## src/rtl/router_pkg.sv

```systemverilog
// Shared router types: default flit width and the RTPort transmit FSM encoding.
package router_pkg;
  localparam int RT_DEFAULT_WIDTH = 512;

  typedef enum logic [1:0] {TX_IDLE, TX_REQ, TX_RELEASE} rt_tx_state_t;
endpackage

```

## src/rtl/rt_fifo.sv

```systemverilog
// Synchronous FIFO, head always presented; push while full / pop while empty are ignored.
module rt_fifo
  import router_pkg::*;
#(
  parameter int WIDTH = RT_DEFAULT_WIDTH,
  parameter int DEPTH = 4
) (
  input  logic                     clk,
  input  logic                     rst,
  input  logic                     push,
  input  logic [WIDTH-1:0]         din,
  input  logic                     pop,
  output logic [WIDTH-1:0]         head,
  output logic                     full,
  output logic                     empty,
  output logic [$clog2(DEPTH):0]   count
);
  localparam int AW = $clog2(DEPTH);

  logic [WIDTH-1:0] mem [DEPTH];
  logic [AW-1:0]    wptr, rptr;
  logic             do_push, do_pop;

  assign full    = (count == (AW+1)'(DEPTH));
  assign empty   = (count == '0);
  assign do_push = push && !full;
  assign do_pop  = pop && !empty;
  assign head    = mem[rptr];

  // Storage is not reset: occupancy is tracked solely by count/pointers.
  always_ff @(posedge clk) begin
    if (do_push) mem[wptr] <= din;
  end

  // DEPTH is a power of two, so the pointers wrap by natural overflow.
  always_ff @(posedge clk) begin
    if (rst) begin
      wptr  <= '0;
      rptr  <= '0;
      count <= '0;
    end else begin
      if (do_push) wptr <= wptr + 1'b1;
      if (do_pop)  rptr <= rptr + 1'b1;
      case ({do_push, do_pop})
        2'b10:   count <= count + 1'b1;
        2'b01:   count <= count - 1'b1;
        default: count <= count;
      endcase
    end
  end
endmodule

```

## src/rtl/rt_port_tx.sv

```systemverilog
// RTPort transmitter: buffers flits and sends each with a 4-phase req/ack handshake.
module rt_port_tx
  import router_pkg::*;
#(
  parameter int WIDTH    = RT_DEFAULT_WIDTH,
  parameter int DEPTH    = 4,
  parameter int ACK_SYNC = 0
) (
  input  logic                     clk,
  input  logic                     rst,
  input  logic                     in_valid,
  output logic                     in_ready,
  input  logic [WIDTH-1:0]         in_data,
  output logic                     tx_req,
  output logic [WIDTH-1:0]         tx_data,
  input  logic                     tx_ack,
  output logic [$clog2(DEPTH):0]   fifo_count,
  output logic [31:0]              sent_count,
  output logic                     protocol_err
);
  rt_tx_state_t     state, state_n;
  logic [WIDTH-1:0] head;
  logic             full, empty;
  logic             load, sent_inc, err_set;
  logic [1:0]       ack_pipe;
  logic             ack_s;

  assign in_ready = !full;

  rt_fifo #(.WIDTH(WIDTH), .DEPTH(DEPTH)) u_fifo (
    .clk   (clk),
    .rst   (rst),
    .push  (in_valid && in_ready),
    .din   (in_data),
    .pop   (load),
    .head  (head),
    .full  (full),
    .empty (empty),
    .count (fifo_count)
  );

  always_ff @(posedge clk) begin
    if (rst) ack_pipe <= '0;
    else     ack_pipe <= {ack_pipe[0], tx_ack};
  end

  assign ack_s = (ACK_SYNC != 0) ? ack_pipe[1] : tx_ack;

  always_ff @(posedge clk) begin
    if (rst) state <= TX_IDLE;
    else     state <= state_n;
  end

  always_comb begin
    state_n  = state;
    load     = 1'b0;
    sent_inc = 1'b0;
    err_set  = 1'b0;
    case (state)
      // A stale ack from the receiver blocks launch until it clears.
      TX_IDLE: begin
        if (ack_s) err_set = 1'b1;
        else if (!empty) begin
          load    = 1'b1;
          state_n = TX_REQ;
        end
      end
      TX_REQ: begin
        if (ack_s) begin
          sent_inc = 1'b1;
          state_n  = TX_RELEASE;
        end
      end
      TX_RELEASE: begin
        if (!ack_s) begin
          if (!empty) begin
            load    = 1'b1;
            state_n = TX_REQ;
          end else begin
            state_n = TX_IDLE;
          end
        end
      end
      default: state_n = TX_IDLE;
    endcase
  end

  // tx_data is only reloaded on the edge that raises tx_req.
  always_ff @(posedge clk) begin
    if (rst) begin
      tx_req       <= 1'b0;
      tx_data      <= '0;
      sent_count   <= '0;
      protocol_err <= 1'b0;
    end else begin
      tx_req <= (state_n == TX_REQ);
      if (load)     tx_data      <= head;
      if (sent_inc) sent_count   <= sent_count + 32'd1;
      if (err_set)  protocol_err <= 1'b1;
    end
  end
endmodule

```

## config.mk

```make
export PLATFORM = ihp-sg13g2
export DESIGN_NAME = rt_port_tx
export DESIGN_NICKNAME = d
export VERILOG_FILES = /design/src/rtl/router_pkg.sv /design/src/rtl/rt_fifo.sv /design/src/rtl/rt_port_tx.sv
export SDC_FILE = /design/constraint.sdc
export NUM_CORES = 2
export LEC_CHECK = 0
export BUFFER_PORTS_ARGS = -buffer_cell sg13g2_buf_2
export CORE_UTILIZATION = 60
export CTS_BUF_LIST = sg13g2_buf_8
export CTS_CLUSTER_DIAMETER = 50
export DETAILED_ROUTE_END_ITERATION = 7
export GPL_TIMING_DRIVEN = 0
export PLACE_DENSITY = 0.92
export SETUP_SLACK_MARGIN = 0.15
export SYNTH_ARGS = -nofsm -noshare
export SYNTH_HDL_FRONTEND = slang
export SYNTH_SLANG_ARGS = --single-unit
```

## constraint.sdc

```tcl
create_clock -name clk -period 1.73 [get_ports clk]
set_input_delay 0.2595 -clock clk [delete_from_list [all_inputs] [get_ports clk]]
set_output_delay 0.2595 -clock clk [all_outputs]
set_load 0.03 [all_outputs]
```

==> impl_metrics.toml <==
[worst_setup_path]
cp.required_ps = 2150
critical_path_class = "reg -> reg"
worst-path-buf-inv = 16
critPathMaxFanout = 3
cpMostUsedCell = "buf_1"
crit_chain = "buf_8 -> nor2_2 -> a21oi_2 -> buf_8 -> nand2_2 -> buf_1 -> buf_1 -> buf_1 -> buf_1 -> buf_1 -> buf_1 -> buf_2 -> buf_2 -> buf_2 -> buf_1 -> buf_2 -> buf_2 -> buf_1 -> buf_1 -> xnor2_1 -> nor2_1"
crit_family = "buffers and inverters"
worstPathArrival_ps = 2380
cp_slowest_cell = "dfrbpq_2"
crit_path_start_kind = "flop"
worst_setup_path_end_kind = "flop"
max_stage_delay_ps = 200

[logic_synthesis]
ys_ff_latch = 2602
ys_warn_count = 1
netlist_area_sq_um = 211000
synth-compound-area-share_pct = 2.31
synth-xor-area-share_pct = 0.207
yosysTopAreaCell = "dfrbpq_1"
synthSimpleGateAreaFrac_pct = 4.06
syn_area_per_cell_sq_um = 26.4
synthTopCellsByCount = "2,602 x dfrbpq_1, 2,050 x mux2_1, 1,039 x nand2_1, 653 x buf_1, 522 x a21oi_1"
synth_comb_area_leader = "multiplexers"
yosysMostFrequentCell = "dfrbpq_1"
synth_top_area_share_pct = 60.5
synth.area.top_cells = "dfrbpq_1 60%, mux2_1 18%, mux4_1 9.3%"
synth-main-ff-cell = "dfrbpq_1"
yosysSeqAreaShare_pct = 60.5
yosys.cell_types.count = 33
syn_inst = 7980
muxShareOfSynthArea_pct = 26.9

[drt]
wl_metal3_mm = 233
dr.first_iter.drc_count = 10800
final_antenna_net_count = 0
finalWirelength_mm = 655
drt-metal2-wl_mm = 319
drcViolationCount = 0
viasPerCell = 7.21
routedWlPerCell_um = 50.5
dr_total_vias = 93400
drt_first_pass_iters = 5
wl_metal4_mm = 99.8
top_layer = "Metal5"

[grt]
grt_pass1_wl_mm = 824
grt_start_max_net_pins = 17
grt.overflow.total = 0
grt_usage_pct = 18.6
antenna_found_initial = 40
grt_pass1_vias = 87500

[sta]
final_max_slew_viol_count = 0
setup_viol = 74
worst_pin_slew_ps = 566
hold_viol_final = 0
clock.fmax_mhz = 511
skew_ps = 43.1
rsz0062_at_grt = "yes"
fin_setup_tns_ps = -1430
worst_slack_ps = -226
relSlewSlack_pct = 77.4
fanout_violations = 2
min_period_over_period_pct = 113
min_period_ps = 1960

[placed_design]
gp_congestion = 0.584
placed_cells = 11600
buffer_ports.inserted = 551
dpl.hpwl_mm = 371

[floorplan]
num_io_pins = 1066
coreArea_sq_um = 349000
die_w_um = 628
fp-row-count = 156
taps = 0
dieHeight_um = 628
dieArea_sq_um = 394000
start_util_pct = 60.3

[clocking]
cts_buffers = 469
cts_tree = "built"
htreeDepth = 6
cts-root-buf = "buf_8"
clock_latency_ps = 570
cts_max_path_buffers = 4
cts.sinks = 2602
clkSlewWorstSetupHoldPaths_ps = 40

[cells_and_area]
nNetsFinal = 13300
synthToLayoutAreaGrowth_pct = 28.5
fin_cells = 13000
drive_above_1_share_pct = 17.6

[power_and_ir_drop]
ir_worst_vdd_mv = 13.2
powerDensity_nw_per_um2 = 768
total_leakage_power_nw = 7750

[job]
drv_cap = 0

[status]
violations = "max-fanout violations, negative setup slack"
status = "finished, violations left"

[worst_hold_path]
hold_class = "reg -> reg"
[worst register-to-register path: cells and delay by family (launching register included)]
kind	cells	stage delay [ps]
and+or+nand+nor	3	170
buffers and inverters	16	1240
DFF	1	200
xor gates and xnor gates	1	110
AOI/OAI and AO/OA	1	90
[per-stage QoR]
stage | total power, W | cell area [sq um] | util [%] | hold slack, ps | setup slack [ps]
finish | 0.208 | 271000 | 77.5 | 300 | -226
floorplan | 0.142 | 230000 | - | 298 | 339
CTS | 0.197 | 264000 | 75.5 | 132 | 41.0
global route | 0.212 | 271000 | 77.5 | 146 | -228
detailed placement | 0.155 | 238000 | 68.1 | 288 | -432
global placement | 0.152 | 235000 | 67.2 | 277 | -195
[report_power, final]
part	switching (W)	total (W)	internal (W)
combinational	0.0227	0.0481	0.0254
clock	0.0192	0.0419	0.0227
sequential	0.00997	0.118	0.108
total	0.0519	0.208	0.156
[cell type report]
cell class,count,area (sq um)
tie,2602,18900
clock buffer,520,12300
timing repair buffer,1683,24500
inverter,9,63.5
multi-input combinational,4270,71200
clock inverter,162,1240
antenna,22,120
buffer,1098,15100
sequential,2602,127000
fill,10300,78500
[placed cells by master, fill, tap and decap left out, types with 37 or more instances in the layout]
cell type	instances
dlygate4sd3_1	515
inv_1	68
buf_16	186
a21oi_1	459
buf_4	251
buf_1	760
mux2_1	2049
buf_8	788
buf_2	801
a21oi_2	65
nand2_2	64
tiehi	2602
mux4_1	512
inv_4	37
inv_2	61
nand2_1	976
dfrbpq_1	2597
[layer usage]
layer   vias up  GRT usage (%)
Metal5        -          0.154
Metal4      244           4.74
Metal3     8371           24.4
Metal2    47000           47.5
Metal1    37800              -
[repair_timing]
item	CTS	global route
hold endpoints to repair	2054	0
hold buffers	515	0
cloned	0	0
setup endpoints to repair	2435	2119
resized for setup	510	772
pin swaps	6	21
setup buffers	53	94
[flip-flops by register name (all words and copies together) (netlist names)]
register / flops
u_fifo.count: 3
u_fifo.rptr: 2
sent_count: 32
u_fifo.wptr: 2
state: 2
tx_data: 512
protocol_err: 1
u_fifo.mem: 2048
[kinds of logic (layout without fill, tap and decap cells)]
kind of cell              count (synthesis)  count (layout)
DFF                                    2602            2602
other                                     1            2624
muxes                                  2562            2562
buffers and inverters                  1107            3472
xor gates and xnor gates                 30              30
and+or+nand+nor                        1143            1143
AOI/OAI and AO/OA                       535             535
[path summary, 6_finish.rpt]
kind | slack (ps) | cells past startpoint | endpoint | startpoint
setup / recovery | -230 | 21 | u_fifo.wptr[1] | u_fifo.count[0]
hold / removal | 300 | 2 | tx_data[8] | tx_data[8]
setup reg to reg | -230 | 21 | u_fifo.wptr[1] | u_fifo.count[0]
hold reg to reg | 300 | 2 | tx_data[8] | tx_data[8]
Note: power is estimated with default switching activity, not from simulation.
